## config.mk

```make
export PLATFORM = ihp-sg13g2
export DESIGN_NAME = rec_channel_sequencer_flat
export DESIGN_NICKNAME = d
export VERILOG_FILES = /design/src/rtl/rec_channel_sequencer_pkg.sv /design/src/rtl/rec_channel_sequencer_if.sv /design/src/rtl/rec_drain_engine.sv /design/src/rtl/rec_channel_sequencer.sv /design/src/flat_wrapper.sv
export SDC_FILE = /design/constraint.sdc
export NUM_CORES = 1
export LEC_CHECK = 0
export BUFFER_PORTS_ARGS = -buffer_cell sg13g2_buf_1
export CORE_MARGIN = 24
export CORE_UTILIZATION = 40
export CTS_CLUSTER_DIAMETER = 80
export DETAILED_ROUTE_END_ITERATION = 8
export SETUP_SLACK_MARGIN = 0.3
export SLEW_MARGIN = 20
export SYNTH_ARGS = -nofsm -noshare
export SYNTH_HDL_FRONTEND = slang
export SYNTH_SLANG_ARGS = --single-unit
```

## constraint.sdc

```tcl
create_clock -name clk -period 3.5 [get_ports clk]
set_clock_uncertainty 0.2 [all_clocks]
set_input_delay 0.175 -clock clk [delete_from_list [all_inputs] [get_ports clk]]
set_output_delay 0.175 -clock clk [all_outputs]
set_load 0.1 [all_outputs]
```

## src/rtl/rec_channel_sequencer_pkg.sv

```systemverilog
// Shared types and default sizing for the recording-channel sequencer.
// Widths match the ADC channel and buffer RAM of one measurement lane.
package rec_pkg;

    localparam int DATA_W_DEF     = 8;
    localparam int TS_W_DEF       = 13;
    localparam int LEN_W_DEF      = 11;
    localparam int TMO_W_DEF      = 16;
    localparam int SETTLE_CYC_DEF = 300;
    localparam int RAM_DEPTH_DEF  = 1024;

    typedef enum logic [2:0] {
        S_IDLE,
        S_ARM,
        S_WAIT_ECHO,
        S_SETTLE,
        S_DRAIN,
        S_DONE
    } state_e;

endpackage

```

## src/rtl/rec_channel_sequencer_if.sv

```systemverilog
// Frame descriptor handshake from the sequencer to the host-side reader.
// The master presents a descriptor; the slave accepts it with frame_ready.
interface rec_channel_sequencer_if #(
    parameter int LEN_W = rec_pkg::LEN_W_DEF,
    parameter int TS_W  = rec_pkg::TS_W_DEF
) ();

    logic             frame_valid;
    logic             frame_ready;
    logic [LEN_W-1:0] frame_len;
    logic [TS_W-1:0]  frame_ts;
    logic             frame_timeout;

    modport master (
        output frame_valid,
        output frame_len,
        output frame_ts,
        output frame_timeout,
        input  frame_ready
    );

    modport slave (
        input  frame_valid,
        input  frame_len,
        input  frame_ts,
        input  frame_timeout,
        output frame_ready
    );

endinterface

```

## src/rtl/rec_drain_engine.sv

```systemverilog
// Copies len words from the channel FIFO into buffer RAM starting at 0.
// Reads are issued back to back; each write trails its read by one cycle.
module rec_drain_engine
    import rec_pkg::*;
#(
    parameter int DATA_W = DATA_W_DEF,
    parameter int LEN_W  = LEN_W_DEF
) (
    input  logic              clk,
    input  logic              rst_n,
    input  logic              go_i,
    input  logic [LEN_W-1:0]  len_i,
    input  logic [DATA_W-1:0] fifo_q_i,
    output logic              rd_req_o,
    output logic              we_o,
    output logic [LEN_W-1:0]  addr_o,
    output logic [DATA_W-1:0] data_o,
    output logic              done_o
);

    logic [LEN_W-1:0] rem_q, rem_d;
    logic [LEN_W-1:0] addr_q, addr_d;
    logic             we_q, we_d;
    logic             rd;

    assign rd = (rem_q != '0);

    always_comb begin
        rem_d  = rem_q;
        addr_d = addr_q;
        we_d   = rd;
        if (go_i) begin
            rem_d  = len_i;
            addr_d = '0;
        end else begin
            if (rd) begin
                rem_d = rem_q - 1'b1;
            end
            // advance only when another write follows, so the last address holds
            if (we_q && rd) begin
                addr_d = addr_q + 1'b1;
            end
        end
    end

    always_ff @(posedge clk or negedge rst_n) begin
        if (!rst_n) begin
            rem_q  <= '0;
            addr_q <= '0;
            we_q   <= 1'b0;
        end else begin
            rem_q  <= rem_d;
            addr_q <= addr_d;
            we_q   <= we_d;
        end
    end

    assign rd_req_o = rd;
    assign we_o     = we_q;
    assign addr_o   = addr_q;
    assign data_o   = we_q ? fifo_q_i : '0;
    assign done_o   = we_q && !rd;

endmodule

```

## src/rtl/rec_channel_sequencer.sv

```systemverilog
// Per-shot sequencer: arm channel, wait for echo or timeout, settle,
// drain the channel FIFO into buffer RAM and hand a frame to the host.
module rec_channel_sequencer
    import rec_pkg::*;
#(
    parameter int DATA_W     = DATA_W_DEF,
    parameter int TS_W       = TS_W_DEF,
    parameter int LEN_W      = LEN_W_DEF,
    parameter int TMO_W      = TMO_W_DEF,
    parameter int SETTLE_CYC = SETTLE_CYC_DEF,
    parameter int RAM_DEPTH  = RAM_DEPTH_DEF
) (
    input  logic              clk,
    input  logic              reset,
    input  logic              cycle_start,
    input  logic [TMO_W-1:0]  timeout_cycles,
    output logic              busy,
    output logic [7:0]        missed_starts,
    output logic              start_pulse,
    output logic              stop_recording,
    input  logic              echo_pulse_detected,
    input  logic [LEN_W-1:0]  sample_length,
    input  logic [TS_W-1:0]   timestamp,
    output logic              fifo_read_request,
    input  logic [DATA_W-1:0] fifo_q,
    output logic              ram_we,
    output logic [LEN_W-1:0]  ram_addr,
    output logic [DATA_W-1:0] ram_d,
    rec_channel_sequencer_if.master frame
);

    localparam int SET_W = $clog2(SETTLE_CYC + 1);

    state_e           state_q, state_d;
    logic [TMO_W-1:0] tmo_q, tmo_d;
    logic [TMO_W-1:0] cnt_q, cnt_d;
    logic [SET_W-1:0] scnt_q, scnt_d;
    logic [LEN_W-1:0] len_q, len_d;
    logic [TS_W-1:0]  ts_q, ts_d;
    logic             to_q, to_d;
    logic [7:0]       miss_q, miss_d;

    logic [TMO_W-1:0] cnt_inc;
    logic             expired;
    logic             settle_last;
    logic [LEN_W-1:0] len_clamp;
    logic             drain_go;
    logic             drain_done;

    // wait cycle k (from 0) sees count k+1; a zero limit expires at once
    assign cnt_inc     = cnt_q + 1'b1;
    assign expired     = (cnt_inc == tmo_q) || (tmo_q == '0);
    assign settle_last = (scnt_q == SET_W'(SETTLE_CYC - 1));
    assign drain_go    = (state_q == S_SETTLE) && settle_last
                         && (len_clamp != '0);

    always_comb begin
        len_clamp = sample_length;
        if (int'(sample_length) > RAM_DEPTH) begin
            len_clamp = LEN_W'(RAM_DEPTH);
        end
    end

    always_ff @(posedge clk or negedge reset) begin
        if (!reset) begin
            state_q <= S_IDLE;
        end else begin
            state_q <= state_d;
        end
    end

    always_comb begin
        state_d = state_q;
        unique case (state_q)
            S_IDLE: begin
                if (cycle_start) state_d = S_ARM;
            end
            S_ARM: begin
                state_d = S_WAIT_ECHO;
            end
            S_WAIT_ECHO: begin
                if (echo_pulse_detected || expired) state_d = S_SETTLE;
            end
            S_SETTLE: begin
                if (settle_last) begin
                    state_d = (len_clamp == '0) ? S_DONE : S_DRAIN;
                end
            end
            S_DRAIN: begin
                if (drain_done) state_d = S_DONE;
            end
            S_DONE: begin
                if (frame.frame_ready) state_d = S_IDLE;
            end
            default: begin
                state_d = S_IDLE;
            end
        endcase
    end

    always_comb begin
        busy               = (state_q != S_IDLE);
        start_pulse        = (state_q == S_ARM);
        stop_recording     = (state_q == S_WAIT_ECHO)
                             && !echo_pulse_detected && expired;
        frame.frame_valid  = (state_q == S_DONE);
        frame.frame_len    = len_q;
        frame.frame_ts     = ts_q;
        frame.frame_timeout = to_q;
        missed_starts      = miss_q;
    end

    always_comb begin
        tmo_d  = tmo_q;
        cnt_d  = cnt_q;
        scnt_d = scnt_q;
        len_d  = len_q;
        ts_d   = ts_q;
        to_d   = to_q;
        miss_d = miss_q;
        if (state_q == S_IDLE && cycle_start) begin
            tmo_d = timeout_cycles;
        end
        if (state_q == S_ARM) begin
            cnt_d = '0;
        end
        if (state_q == S_WAIT_ECHO) begin
            cnt_d  = cnt_inc;
            scnt_d = '0;
            to_d   = !echo_pulse_detected && expired;
        end
        if (state_q == S_SETTLE) begin
            scnt_d = scnt_q + 1'b1;
            if (settle_last) begin
                len_d = len_clamp;
                ts_d  = timestamp;
            end
        end
        if (state_q != S_IDLE && cycle_start && miss_q != 8'hFF) begin
            miss_d = miss_q + 8'd1;
        end
    end

    always_ff @(posedge clk or negedge reset) begin
        if (!reset) begin
            tmo_q  <= '0;
            cnt_q  <= '0;
            scnt_q <= '0;
            len_q  <= '0;
            ts_q   <= '0;
            to_q   <= 1'b0;
            miss_q <= '0;
        end else begin
            tmo_q  <= tmo_d;
            cnt_q  <= cnt_d;
            scnt_q <= scnt_d;
            len_q  <= len_d;
            ts_q   <= ts_d;
            to_q   <= to_d;
            miss_q <= miss_d;
        end
    end

    rec_drain_engine #(
        .DATA_W (DATA_W),
        .LEN_W  (LEN_W)
    ) u_drain (
        .clk      (clk),
        .rst_n    (reset),
        .go_i     (drain_go),
        .len_i    (len_clamp),
        .fifo_q_i (fifo_q),
        .rd_req_o (fifo_read_request),
        .we_o     (ram_we),
        .addr_o   (ram_addr),
        .data_o   (ram_d),
        .done_o   (drain_done)
    );

endmodule

```

## src/flat_wrapper.sv

```systemverilog
// flat-port wrapper written by rule: the top's interface ports become plain ports
module rec_channel_sequencer_flat import rec_pkg::*;
#(
    parameter int DATA_W     = DATA_W_DEF,
    parameter int TS_W       = TS_W_DEF,
    parameter int LEN_W      = LEN_W_DEF,
    parameter int TMO_W      = TMO_W_DEF,
    parameter int SETTLE_CYC = SETTLE_CYC_DEF,
    parameter int RAM_DEPTH  = RAM_DEPTH_DEF
)
  (clk, reset, cycle_start, timeout_cycles, busy, missed_starts, start_pulse, stop_recording, echo_pulse_detected, sample_length, timestamp, fifo_read_request, fifo_q, ram_we, ram_addr, ram_d, frame_frame_valid, frame_frame_len, frame_frame_ts, frame_frame_timeout, frame_frame_ready);
  rec_channel_sequencer_if #(.LEN_W(LEN_W), .TS_W(TS_W)) frame_i ();
  input  logic clk;
  input  logic reset;
  input  logic cycle_start;
  input  logic [TMO_W-1:0] timeout_cycles;
  output logic busy;
  output logic [7:0] missed_starts;
  output logic start_pulse;
  output logic stop_recording;
  input  logic echo_pulse_detected;
  input  logic [LEN_W-1:0] sample_length;
  input  logic [TS_W-1:0] timestamp;
  output logic fifo_read_request;
  input  logic [DATA_W-1:0] fifo_q;
  output logic ram_we;
  output logic [LEN_W-1:0] ram_addr;
  output logic [DATA_W-1:0] ram_d;
  output wire logic [$bits(frame_i.frame_valid)-1:0] frame_frame_valid;
  output wire logic [$bits(frame_i.frame_len)-1:0] frame_frame_len;
  output wire logic [$bits(frame_i.frame_ts)-1:0] frame_frame_ts;
  output wire logic [$bits(frame_i.frame_timeout)-1:0] frame_frame_timeout;
  input wire logic [$bits(frame_i.frame_ready)-1:0] frame_frame_ready;
  assign frame_frame_valid = frame_i.frame_valid;
  assign frame_frame_len = frame_i.frame_len;
  assign frame_frame_ts = frame_i.frame_ts;
  assign frame_frame_timeout = frame_i.frame_timeout;
  assign frame_i.frame_ready = frame_frame_ready;
  rec_channel_sequencer #(.DATA_W(DATA_W), .TS_W(TS_W), .LEN_W(LEN_W), .TMO_W(TMO_W), .SETTLE_CYC(SETTLE_CYC), .RAM_DEPTH(RAM_DEPTH)) u_core (.clk(clk), .reset(reset), .cycle_start(cycle_start), .timeout_cycles(timeout_cycles), .busy(busy), .missed_starts(missed_starts), .start_pulse(start_pulse), .stop_recording(stop_recording), .echo_pulse_detected(echo_pulse_detected), .sample_length(sample_length), .timestamp(timestamp), .fifo_read_request(fifo_read_request), .fifo_q(fifo_q), .ram_we(ram_we), .ram_addr(ram_addr), .ram_d(ram_d), .frame(frame_i));
endmodule
```

==> impl_results.md, run 1 <==
- Internal: 0.00297 W
- Pwr dens: approximately 360 mW/mm2
- Count of standard-cell rows: 40
- Post-synth top area cell: sg13g2_dfrbpq_1
- Pre-CTS setup slack: 1.19 ns
- RSZ-0062 raised after global routing: false
- Total CTS buffers: 17
- Tcrit/Tclk final: 0.752
- Sequential cell fraction of total power: 0.511
- Most repeated cell in the gate-level netlist after synthesis: sg13g2_dfrbpq_1
- Worst Setup Slack, final: 0.869 ns
- CTS root buf: sg13g2_buf_8
- Wirelength, routed: 19700 um
- Endpoint type of the worst setup path: output port
- Minimum clock period: 2.63 ns
- P_leak: 800 nW
- Worst slew margin relative to its limit: 0.823
- Final Hold Violating Endpoints: 0
- Share of the core filled with cells in the final layout: 0.507
- Mapped Cells: 551
- Antenna violations before repair: 0
- Routed length on Metal2: around 11000 um
- Worst reg2reg setup slack: 1.36 ns
- CTS tree: done
- Critical Setup Path Class: flop to output port
- DRC Markers: 0
- Share of cells above drive strength 1: 0.0314
- Number of primary I/O pins: 111
- Post-layout nets: 775
- Sequential area share after synthesis: 0.513
- Reg-to-reg critical path startpoint: u_core.state_q[1]$_DFFE_PN0P_
- Inserted Diodes: 0
- Max FO, Critical Path: 7
- Count of warnings emitted by yosys: 1
- Critical path required time: about 3.1 ns
- Maximum number of buffers from clock root to sink: 2
- Clock latency of the later-clocked register in the worst-skew pair: 0.31 ns
- Metal3 wire length: 8620 um
- Global route total overflow: 0
- Number of gates resized after CTS: 0
- Area Growth Syn to Fin: 23.7%
- Largest voltage drop on the vdd net: 5170 uV
- Number of placed instances with taps included: 659
- Endpoints failing setup: 0
- Mean number of vias per cell: 6.15
- Largest stage delay, worst path: around 0.38 ns
- GPL Wtd Cong: 0.583
- RR Endpoint: u_core.frame.frame_len[4]$_DFFE_PN0P_
- Vias in the first global route: roughly 4600
- Critical path's slowest cell: sg13g2_buf_1
- DIE WIDTH: slightly above 200 um
- Most frequent cells after synthesis: sg13g2_dfrbpq_1 (100), sg13g2_o21ai_1 (57), sg13g2_nand2_1 (47)
- Starting DRC count in detailed routing: 219
- Hold endpoint: u_core.missed_starts[0]$_DFFE_PN0P_
- Initial core utilization: 0.410
- Tap cell count: 0
- Arrival time of the worst setup path: 2.26 ns
- Final sum of negative setup slack: 0 ns
- Via count: 4502
- Cell breakdown of the critical path: nand4_1 -> nor4_2 -> mux2_1 -> and3_1 -> o21ai_1 -> or4_1 -> a21oi_1 -> buf_1
- Commonest register cell after synthesis: sg13g2_dfrbpq_1
- Die area: 0.0410 mm2
- Post-Syn Area: 0.00954 mm2
- First-pass GRT wire length: about 31000 um
- Reported max-cap violation count: 0
- H-tree depth: 4
- Routed wirelength normalized by instance count: 27.0 um
- Register cell area after layout: 0.00490 mm2
- Depth of the worst register-to-register path: 8
- Logic pwr share: 0.240
- Number of max-fanout violations in the final report: 1
- Hold Crit Class: primary input to flop
- Net switching power figure: 0.00122 W
- Area of combinational cells with multiple inputs: 0.00419 mm2
- Number of standard cells in the final layout excluding fillers: ~730
- FMAX: 0.380 GHz
- Tightest Pin Transition: 0.444 ns
- Cell types occupying the most area after synthesis: sg13g2_dfrbpq_1 (51%), sg13g2_mux2_1 (5.9%), sg13g2_o21ai_1 (5.4%), sg13g2_nand2_1 (3.6%), sg13g2_nor2_1 (3.1%)
- Outcome: complete, but fails checks
- Number of distinct library cell variants in the gate-level netlist after synthesis: 34
- Post-route ant nets: 0
- Avg Inst Size Synth: 17.3 um2
- Net count after synthesis: 604
- Sinks on Clock Net: 100
- Yosys top cell area share: 0.513
- Placeable core region: 0.0233 mm2
- Maximum number of pins on one net before global-route repair: 17
- Violated checks: fanout limit
- Clock power frac: 0.249
- Max Slew Vio Count: 0
- Dpl hpwl: 15300 um
- Buffers added on ports: 110
- Register bit count reported by yosys: 100
- Switching Fraction: 0.292
- Clk pin slew, worst setup/hold paths: 0.03 ns
- Number of inserted filler cells in the final layout: 1297
- Origin of the worst min-delay path: cycle_start
- Startpoint class of the critical path: flop
- Overall global routing resource usage: 0.0649
- Detailed-routed wire length on Metal4: 338 um
- Die outline height: 202 um
- Hold-critical path depth: 4
- Pre-Repair DR Iteration Count: 4
==> placed cells by master (no fill, tap or decap), types with 2 or more instances in the layout <==
master,Yosys,final
sg13g2_nand4_1,15,15
sg13g2_mux2_1,31,31
sg13g2_and4_1,3,3
sg13g2_dlygate4sd3_1,0,44
sg13g2_nor2b_1,7,7
sg13g2_a21oi_1,24,24
sg13g2_buf_1,23,149
sg13g2_nand2_1,47,47
sg13g2_nor4_1,8,8
sg13g2_and2_1,12,12
sg13g2_nand3b_1,12,12
sg13g2_a22oi_1,11,11
sg13g2_nor2_1,41,41
sg13g2_a21o_1,9,9
sg13g2_or4_1,4,4
sg13g2_xnor2_1,20,20
sg13g2_nor4_2,2,2
sg13g2_nand2b_1,13,13
sg13g2_and3_1,7,7
sg13g2_inv_1,17,29
sg13g2_xor2_1,19,19
sg13g2_nand3_1,27,27
sg13g2_dfrbpq_1,100,100
sg13g2_or3_1,6,6
sg13g2_o21ai_1,57,57
sg13g2_buf_16,0,16
sg13g2_nor3_1,12,12
==> per-stage QoR <==
step | hold WS (ns) | power, W | instance area [um2]
finish | 0.00209 | 0.00420 | 11800
global route | 0.0323 | 0.00438 | 11800
CTS | 0.000121 | 0.00422 | 11800
detailed placement | 0.0753 | 0.00314 | 10300
global placement | 0.0752 | 0.00311 | 10300
floorplan | 0.0706 | 0.00291 | 9540
==> worst max-delay path, delay by kind of cell (launching register included) <==
family / cells / cell delay, ns
buffers and inverters: 1 / 0.38
AOI/OAI and AO/OA: 2 / 0.17
and+or+nand+nor: 4 / 0.96
DFF: 1 / 0.27
muxes: 1 / 0.18
==> what timing repair did <==
action / in CTS / in global routing
endpoints found under the hold margin: 55 / 0
hold buffers: 44 / 0
setup buffers: 0 / 0
==> cells by family (layout without fill, tap and decap cells) <==
group / after synthesis / in the layout / share of synthesized area
AND/OR/NAND/NOR: 219 / 219 / 0.213
AO/OA/AOI/OAI: 102 / 102 / 0.103
flip-flops: 100 / 100 / 0.513
buffers and inverters: 59 / 240 / 0.0481
XOR/XNOR: 39 / 39 / 0.0593
multiplexers: 32 / 32 / 0.0629
==> cell type report <==
cell class	instances	share of cell area
Timing Repair Buffer	193	0.152
Inverter	18	0.00876
Multi-Input combinational cell	392	0.355
Clock inverter	12	0.00553
Clock buffer	17	0.0635
Sequential cell	100	0.415
==> power groups by stage <==
stage                     logic, W  registers, W  clock network [W]
after floorplan           0.000546       0.00236                  0
after global placement    0.000966       0.00215                  0
after detailed placement  0.000977       0.00216                  0
after CTS                  0.00101       0.00215            0.00106
after global routing       0.00109       0.00218            0.00111
final                      0.00101       0.00214            0.00105
==> registers in the layout, summed over array words and instances, names as in the netlist, 8 cells and up <==
name                    cells
u_core.cnt_q               16
u_core.tmo_q               16
u_core.missed_starts        8
u_core.u_drain.rem_q       11
u_core.frame.frame_ts      13
u_core.scnt_q               9
u_core.frame.frame_len     11
u_core.u_drain.addr_o      11
==> per-layer routing <==
| layer | vias up | global-route usage | share of wire |
|---|---|---|---|
| Metal2 | 2075 | 0.166 | 0.55 |
| Metal5 | - | 0 | 0 |
| Metal1 | 2351 | - | - |
| Metal4 | 0 | 0 | 0.017 |
| Metal3 | 76 | 0.100 | 0.44 |
==> how the worst max path moves through the flow <==
| stage | to | cells after the start | start |
|---|---|---|---|
| 6_report | stop_recording | 8 | u_core.cnt_q[7]$_DFFE_PN0P_ |
| 5_1_grt | stop_recording | 8 | u_core.cnt_q[7]$_DFFE_PN0P_ |
| 4_1_cts | stop_recording | 8 | u_core.cnt_q[7]$_DFFE_PN0P_ |
| 3_5_place_dp | stop_recording | 8 | u_core.cnt_q[7]$_DFFE_PN0P_ |
| 3_3_place_gp | stop_recording | 8 | u_core.cnt_q[7]$_DFFE_PN0P_ |
| 2_1_floorplan | u_core.cnt_q[8]$_DFFE_PN0P_ | 7 | u_core.state_q[0]$_DFFE_PN0P_ |
Note: power is estimated with default switching activity, not from simulation.
==> run 2: changes to the inputs <==
ABC_AREA = 1   (was unset)
clock period = 2.4 ns   (was 3.5 ns; I/O delays follow)
==> run 2 against run 1 <==
Effect of this change: the run still ends with fanout limit unresolved; sequential share of layout area shrank 1.4 points; critical path type is now flop to flop; clock power grew 45%; largest power group unchanged; count of clock-buffer cells in the layout is the same.
==> impl_results.md, run 2 <==
- P_leak: 711 nW (-11%)
- Origin of the worst min-delay path: u_core.missed_starts[5]$_DFFE_PN0P_
- Worst slew margin relative to its limit: 0.822 (-0.00122)
- Cell types occupying the most area after synthesis: sg13g2_dfrbpq_1 (54%), sg13g2_nand2_1 (7.8%), sg13g2_nor2_1 (4.7%), sg13g2_mux2_1 (4.6%), sg13g2_inv_1 (4.1%)
- Count of standard-cell rows: 39 (-2.5%)
- Net count after synthesis: 619 (+2.5%)
- Global route total overflow: 0 (unchanged)
- Arrival time of the worst setup path: 2.35 ns (+0.09 ns)
- Sinks on Clock Net: 100 (unchanged)
- Sequential area share after synthesis: 0.540 (+0.0269)
- Count of warnings emitted by yosys: 1 (unchanged)
- Worst hold slack: 0.0919 ns (+0.0898 ns)
- Number of primary I/O pins: 111 (unchanged)
- Most common library cell in the layout ignoring fill and taps: sg13g2_buf_1
- Cell repeated most along the worst path: sg13g2_buf_1
- First-pass GRT wire length: 30600 um (-1.1%)
- Endpoints failing setup: 0 (unchanged)
- Avg Inst Size Synth: 16.0 um2 (-7.5%)
- RSZ-0062 raised after global routing: true
- Starting DRC count in detailed routing: 162 (-26%)
- Maximum number of buffers from clock root to sink: 2 (unchanged)
- Critical path required time: 2.36 ns (-0.76 ns)
- Total CTS buffers: 17 (unchanged)
- Inserted Diodes: 0 (unchanged)
- Max Slew Vio Count: 0 (unchanged)
- Reg-to-reg critical path startpoint: u_core.cnt_q[0]$_DFFE_PN0P_
- Wirelength, routed: 20600 um (+4.5%)
- Cell breakdown of the critical path: nand3_1 -> nor3_2 -> nand4_1 -> nor3_2 -> buf_1 -> nand4_1 -> buf_2 -> nand2_1 -> nand2_1 -> nand2_1 -> nand3_1 -> nor2b_1 -> nand3_1 -> nand2_1 -> nand2_2 -> buf_1 -> buf_1 -> buf_1 -> buf_1 -> buf_1 -> buf_1 -> o21ai_1
- Maximum number of pins on one net before global-route repair: 17 (unchanged)
- Commonest register cell after synthesis: sg13g2_dfrbpq_1
- CTS root buf: sg13g2_buf_8
- Pwr dens: 514 mW/mm2 (+45%)
- Clock latency of the later-clocked register in the worst-skew pair: 0.30 ns (about the same)
- Max FO, Critical Path: 4 (-3)
- Die area: 0.0394 mm2 (-3.8%)
- Share of cells above drive strength 1: 0.0866 (+0.0552)
- Outcome: complete, but fails checks
- Critical path launch point: u_core.cnt_q[0]$_DFFE_PN0P_
- H-tree depth: 4 (unchanged)
- Critical path's slowest cell: sg13g2_dfrbpq_2
- Area Growth Syn to Fin: 34.9%
- Most repeated cell in the gate-level netlist after synthesis: sg13g2_dfrbpq_1
- Dpl hpwl: 14600 um (-4.5%)
- Violated checks: fanout limit
- Startpoint class of the critical path: flop
- Share of the core filled with cells in the final layout: 0.552 (+0.0457)
- Clk pin slew, worst setup/hold paths: 0.03 ns (about the same)
- Buffers added on ports: 110 (unchanged)
- Final Hold Violating Endpoints: 0 (unchanged)
- Pre-CTS setup slack: 0.0783 ns (-1.12 ns)
- Reported max-cap violation count: 0 (unchanged)
- Total power after layout: 0.00629 W (+50%)
- Post-layout nets: 886 (+14%)
- DIE WIDTH: 199 um (-1.9%)
- Minimum clock period: roughly 2.4 ns
- Post-synth top area cell: sg13g2_dfrbpq_1
- Post-route ant nets: 0 (unchanged)
- Overall global routing resource usage: 0.0674 (+0.00251)
- Mapped Cells: 566 (+2.7%)
- FMAX: 0.417 GHz
- Worst reg2reg setup slack: 0.001 ns (-1.36 ns)
- Antenna violations before repair: 0 (unchanged)
- Post-Syn Area: 0.00907 mm2 (-5.0%)
- Largest stage delay, worst path: 0.19 ns (-0.19 ns)
- Register bit count reported by yosys: 100 (unchanged)
- Leading cell types in the layout, fill and taps excluded: sg13g2_buf_1 (205), sg13g2_dfrbpq_1 (96), sg13g2_nand2_1 (85), sg13g2_inv_1 (80), sg13g2_nor2_1 (50)
- Routed wirelength normalized by instance count: 24.5 um (-9.3%)
- Number of max-fanout violations in the final report: 1 (unchanged)
- DRC Markers: 0 (unchanged)
- Worst Setup Slack, final: 0.00102 ns (-0.868 ns)
- Tap cell count: 0 (unchanged)
- Hold Crit Class: flop to flop
- Critical Setup Path Class: flop to flop
- GPL Wtd Cong: 0.564 (-3.4%)
- Number of distinct library cell variants in the gate-level netlist after synthesis: 28 (-18%)
- Tcrit/Tclk final: 1.00
- CTS tree: done
- Largest voltage drop on the vdd net: 6960 uV (+35%)
- Endpoint type of the worst setup path: flop
- Number of inserted filler cells in the final layout: 1172 (-9.6%)
- Post-route cell area: 0.0122 mm2 (+3.6%)
- Pre-Repair DR Iteration Count: 4 (unchanged)
- Placeable core region: 0.0221 mm2 (-4.9%)
- Tightest Pin Transition: 0.447 ns (+0.00305 ns)
- Via count: 4628 (+2.8%)
- Mean number of vias per cell: 5.49 (-11%)
- Area of placed instances: 0.00995 mm2 (-3.1%)
- Initial core utilization: 0.409 (about the same)
- Die outline height: 199 um (-1.9%)
- Yosys top cell area share: 0.540 (+0.0269)
- Most frequent cells after synthesis: sg13g2_dfrbpq_1 (100), sg13g2_nand2_1 (98), sg13g2_inv_1 (69)
- Vias in the first global route: 4616 (+0.11%)
run 2: cell count changes in the layout (fill, tap and decap cells not counted), sizes merged, moves of 14 or more:
cell	before	now
nor3	13	27
nand2	48	105
inv	30	81
buf	166	235
nor2	41	60
o21ai	57	38
run 2: through the flow:
stage	TNS, ns	cells
global placement	0	694
detailed placement	0	694
floorplan	0	566
CTS	0	798
finish	0	843
global route	-0.930	843
run 2: layer usage:
metal   wire length (um)  up-vias  global-route usage
Metal1                 -     2465                   -
Metal2             11200     2069               0.170
Metal3              8880       94               0.106
Metal4               528        0            0.000565
Metal5                 0        -                   0
run 2: area by class of cell:
cell class / instances / area, um2 / area share
Clock buffer: 17 / 749 / 0.0613
Clock inverter: 12 / 65.3 / 0.00534
Inverter: 69 / 377 / 0.0309
Multi-Input combinational cell: 380 / 3700 / 0.302
Sequential cell: 100 / 4910 / 0.401
Timing Repair Buffer: 265 / 2430 / 0.199
run 2: critical path: cells and delay by family (launching register included):
family	cells	cell delay [ns]
and+or+nand+nor	13	1.21
DFF	1	0.19
AOI/OAI and AO/OA	1	0.04
buffers and inverters	8	0.62
run 2: timing repair:
| action | 4_1_cts | 5_1_grt |
|---|---|---|
| setup endpoints to repair | 9 | 20 |
| endpoints found under the hold margin | 60 | 0 |
| pin swaps | 8 | 19 |
| hold buffers | 47 | 0 |
| gates resized for setup | 17 | 23 |
| setup buffers | 28 | 45 |
run 2: cell families (layout without fill, tap and decap cells):
group | Yosys count | count (layout) | share of synthesized area
xor gates and xnor gates | 24 | 24 | 0.0384
DFF | 100 | 100 | 0.540
and+or+nand+nor | 262 | 262 | 0.239
muxes | 23 | 23 | 0.0460
AOI/OAI and AO/OA | 71 | 71 | 0.0730
buffers and inverters | 86 | 363 | 0.0634
run 2: final timing paths:
path                                                          end  cells after the start
hold / removal                u_core.missed_starts[5]$_DFFE_PN0P_                      1
min in group asynchronous     u_core.missed_starts[0]$_DFFE_PN0P_                      2
max in group asynchronous     u_core.u_drain.rem_q[4]$_DFFE_PN0P_                      5
hold reg to reg               u_core.missed_starts[5]$_DFFE_PN0P_                      1
setup reg to reg           u_core.frame.frame_timeout$_DFFE_PN0P_                     22
setup / recovery           u_core.frame.frame_timeout$_DFFE_PN0P_                     22
run 2: power breakdown:
part           total [W]  switching, W  internal, W
Combinational    0.00175       0.00118     0.000571
Sequential       0.00302      0.000224      0.00280
Clock            0.00152      0.000508      0.00101
==> run 3: changes to the inputs <==
clock period = 2.8 ns   (was 2.4 ns; I/O delays follow)
==> run 3 against run 2 <==
Effect of this change: the run ends with hold timing, fanout limit unresolved; via count decreased by 3.1%; count of clock-buffer cells in the layout unchanged; critical endpoint is now stop_recording; wire length fell by 5.0%; critical path depth shrank 6; hold slack worse by 0.094 ns; die area is the same; final cell count shrank 5.8%; design area fell by 3.7%; largest power group unchanged.
==> impl_results.md, run 3 (synthesis gave the netlist of run 2 again) <==
- Outcome: complete, but fails checks
- Violated checks: hold timing, fanout limit
- Number of primary I/O pins: 111 (unchanged)
- Sinks on Clock Net: 100 (unchanged)
- P_leak: 729 nW (+2.5%)
- Routed wirelength normalized by instance count: 24.7 um (+0.84%)
- Crit path buffers/inverters: 3 (-5)
- Final Hold Violating Endpoints: 1 (+1)
- Register cell area after layout: 0.00490 mm2 (about the same)
- Vias in the first global route: 4652 (+0.78%)
- Total CTS buffers: 17 (unchanged)
- Share of cells above drive strength 1: 0.0605 (-0.0261)
- Area of placed instances: 0.00990 mm2 (-0.55%)
- Initial core utilization: 0.409 (unchanged)
- RSZ-0062 raised after global routing: true
- Worst slew margin relative to its limit: 0.822 (about the same)
- FMAX: between 0.4 and 0.5 GHz
- Minimum clock period: 2.44 ns
- Placeable core region: 0.0221 mm2 (unchanged)
- Cell family with most CP delay: simple AND/OR/NAND/NOR gates
- Via count: 4483 (-3.1%)
- Tcrit/Tclk final: 0.872
- Dpl hpwl: 14500 um (-1.1%)
- Area Growth Syn to Fin: 29.9%
- Critical path launch point: u_core.cnt_q[0]$_DFFE_PN0P_
- Antenna violations before repair: 0 (unchanged)
- Post-route ant nets: 0 (unchanged)
- RR Endpoint: u_core.cnt_q[15]$_DFFE_PN0P_
- CTS tree: done
- Tap cell count: 0 (unchanged)
- Buffers added on ports: 110 (unchanged)
- Die outline height: 199 um (unchanged)
- Post-route cell area: 0.0118 mm2 (-3.7%)
- Inserted Diodes: 0 (unchanged)
- GPL Wtd Cong: 0.559 (-0.73%)
- Most common library cell in the layout ignoring fill and taps: sg13g2_buf_1
- Cell breakdown of the critical path: nand3_1 -> nor3_2 -> nand4_1 -> nor3_2 -> nand3_1 -> buf_1 -> nor2_1 -> nand2_1 -> nand2_2 -> xnor2_1 -> nor2b_1 -> nand3_1 -> nand2_1 -> nand2_2 -> inv_2 -> buf_16
- Final sum of negative setup slack: 0 ns (unchanged)
- Clock latency of the later-clocked register in the worst-skew pair: 0.29 ns (about the same)
- First-pass GRT wire length: 30200 um (-1.2%)
- Endpoint of the most critical setup path: stop_recording
- DRC Markers: 0 (unchanged)
- Number of max-fanout violations in the final report: 1 (unchanged)
- Die area: 0.0394 mm2 (unchanged)
- Max FO, Critical Path: 3 (-1)
- Reg-to-reg critical path startpoint: u_core.cnt_q[0]$_DFFE_PN0P_
- Clk pin slew, worst setup/hold paths: 0.03 ns (about the same)
- Starting DRC count in detailed routing: 245 (+51%)
- Critical path required time: 2.46 ns (+0.10 ns)
- Critical path's slowest cell: sg13g2_dfrbpq_2
- Maximum number of pins on one net before global-route repair: 17 (unchanged)
- Mean number of vias per cell: 5.65 (+2.8%)
- Number of inserted filler cells in the final layout: 1212 (+3.4%)
- Largest voltage drop on the vdd net: 5460 uV (-22%)
- Endpoint type of the worst setup path: output port
- Overall global routing resource usage: 0.0658 (-0.00156)
- Area of combinational cells with multiple inputs: 0.00364 mm2 (-1.5%)
- Startpoint class of the critical path: flop
- Worst Setup Slack, final: 0.358 ns (+0.357 ns)
- Endpoints failing setup: 0 (unchanged)
- H-tree depth: 4 (unchanged)
- Critical Setup Path Class: flop to output port
- Logic depth of the worst setup path including buffers: 16 (-27%)
- Max Slew Vio Count: 0 (unchanged)
- Hold Crit Class: primary input to asynchronous set/reset pin
- Count of standard-cell rows: 39 (unchanged)
- Pre-Repair DR Iteration Count: 4 (unchanged)
- Pre-CTS setup slack: 0.213 ns (+0.135 ns)
- Reported max-cap violation count: 0 (unchanged)
- Global route total overflow: 0 (unchanged)
- Largest stage delay, worst path: 0.19 ns (about the same)
- CTS root buf: sg13g2_buf_8
- Wirelength, routed: 19600 um (-5.0%)
- Metal3 wire length: 8840 um (-0.41%)
- Depth of the worst register-to-register path: 20 (-9.1%)
- Post-layout nets: 837 (-5.5%)
- Leading cell types in the layout, fill and taps excluded: sg13g2_buf_1 (165), sg13g2_dfrbpq_1 (97), sg13g2_nand2_1 (90), sg13g2_inv_1 (80), sg13g2_nor2_1 (58)
- Tightest Pin Transition: 0.446 ns (-0.000948 ns)
- Routed length on Metal2: 10400 um (-7.6%)
- Worst hold slack: -0.00236 ns (-0.0942 ns)
- Detailed-routed wire length on Metal4: 386 um (-27%)
- Maximum number of buffers from clock root to sink: 2 (unchanged)
- Arrival time of the worst setup path: 2.10 ns (-0.25 ns)
- Pwr dens: 447 mW/mm2 (-13%)
- Worst reg2reg setup slack: 0.38 ns (+0.38 ns)
- DIE WIDTH: 199 um (unchanged)
- Cell repeated most along the worst path: sg13g2_nand3_1
==> run 3: cell count changes in the layout (fill, tap and decap cells not counted), moves of 5 or more <==
cell            previous run  this run
sg13g2_nor2_1             50        58
sg13g2_nand2_2            20        15
sg13g2_nor2_2             10         2
sg13g2_buf_1             205       165
sg13g2_nand2_1            85        90
sg13g2_buf_2               9         2
==> run 3: metrics by stage <==
step	power (W)	util	cells	hold WS, ns
after floorplan	0.00367	-	566	0.0370
after global placement	0.00390	0.447	690	0.0797
after detailed placement	0.00393	0.447	690	0.0831
after CTS	0.00529	0.522	775	0.0194
after global routing	0.00550	0.532	794	0.0304
final	0.00527	0.532	794	-0.00236
==> run 3: worst min path at each step <==
stage                                                        end  depth (start not counted)  slack, ns
after floorplan                      u_core.cnt_q[0]$_DFFE_PN0P_                          0       0.04
after global placement    u_core.frame.frame_len[10]$_DFFE_PN0P_                          2       0.08
after detailed placement   u_core.frame.frame_len[9]$_DFFE_PN0P_                          2       0.08
after CTS                           u_core.scnt_q[4]$_DFFE_PN0P_                          1       0.02
after global routing                u_core.scnt_q[4]$_DFFE_PN0P_                          1       0.03
final                               u_core.scnt_q[4]$_DFFE_PN0P_                          1     -0.002
==> run 3: layer usage <==
metal   share of wire  vias to the layer above  global-route usage
Metal1              -                     2363                   -
Metal2           0.53                     2057               0.160
Metal3           0.45                       63               0.108
Metal4          0.020                        0            0.000904
Metal5              0                        -                   0
==> run 3: layout make-up <==
class / instances / area share
inverter: 69 / 0.0320
clock inverter: 12 / 0.00554
clock buffer: 17 / 0.0636
multi-input combinational: 380 / 0.309
timing repair buffer: 216 / 0.173
sequential: 100 / 0.416
==> run 3: what timing repair did <==
item / CTS / global route
setup buffers: 9 / 19
gates cloned: 0 / 0
hold buffers: 47 / 0
endpoints found under the hold margin: 55 / 0
setup endpoints to repair: 4 / 7
pin swaps: 5 / 12
resized for setup: 5 / 15
==> run 3: power breakdown <==
| part | internal [W] | switching [W] |
|---|---|---|
| combinational | 0.000437 | 0.000960 |
| sequential | 0.00240 | 0.000180 |
| clock | 0.000867 | 0.000432 |
| total | 0.00370 | 0.00157 |
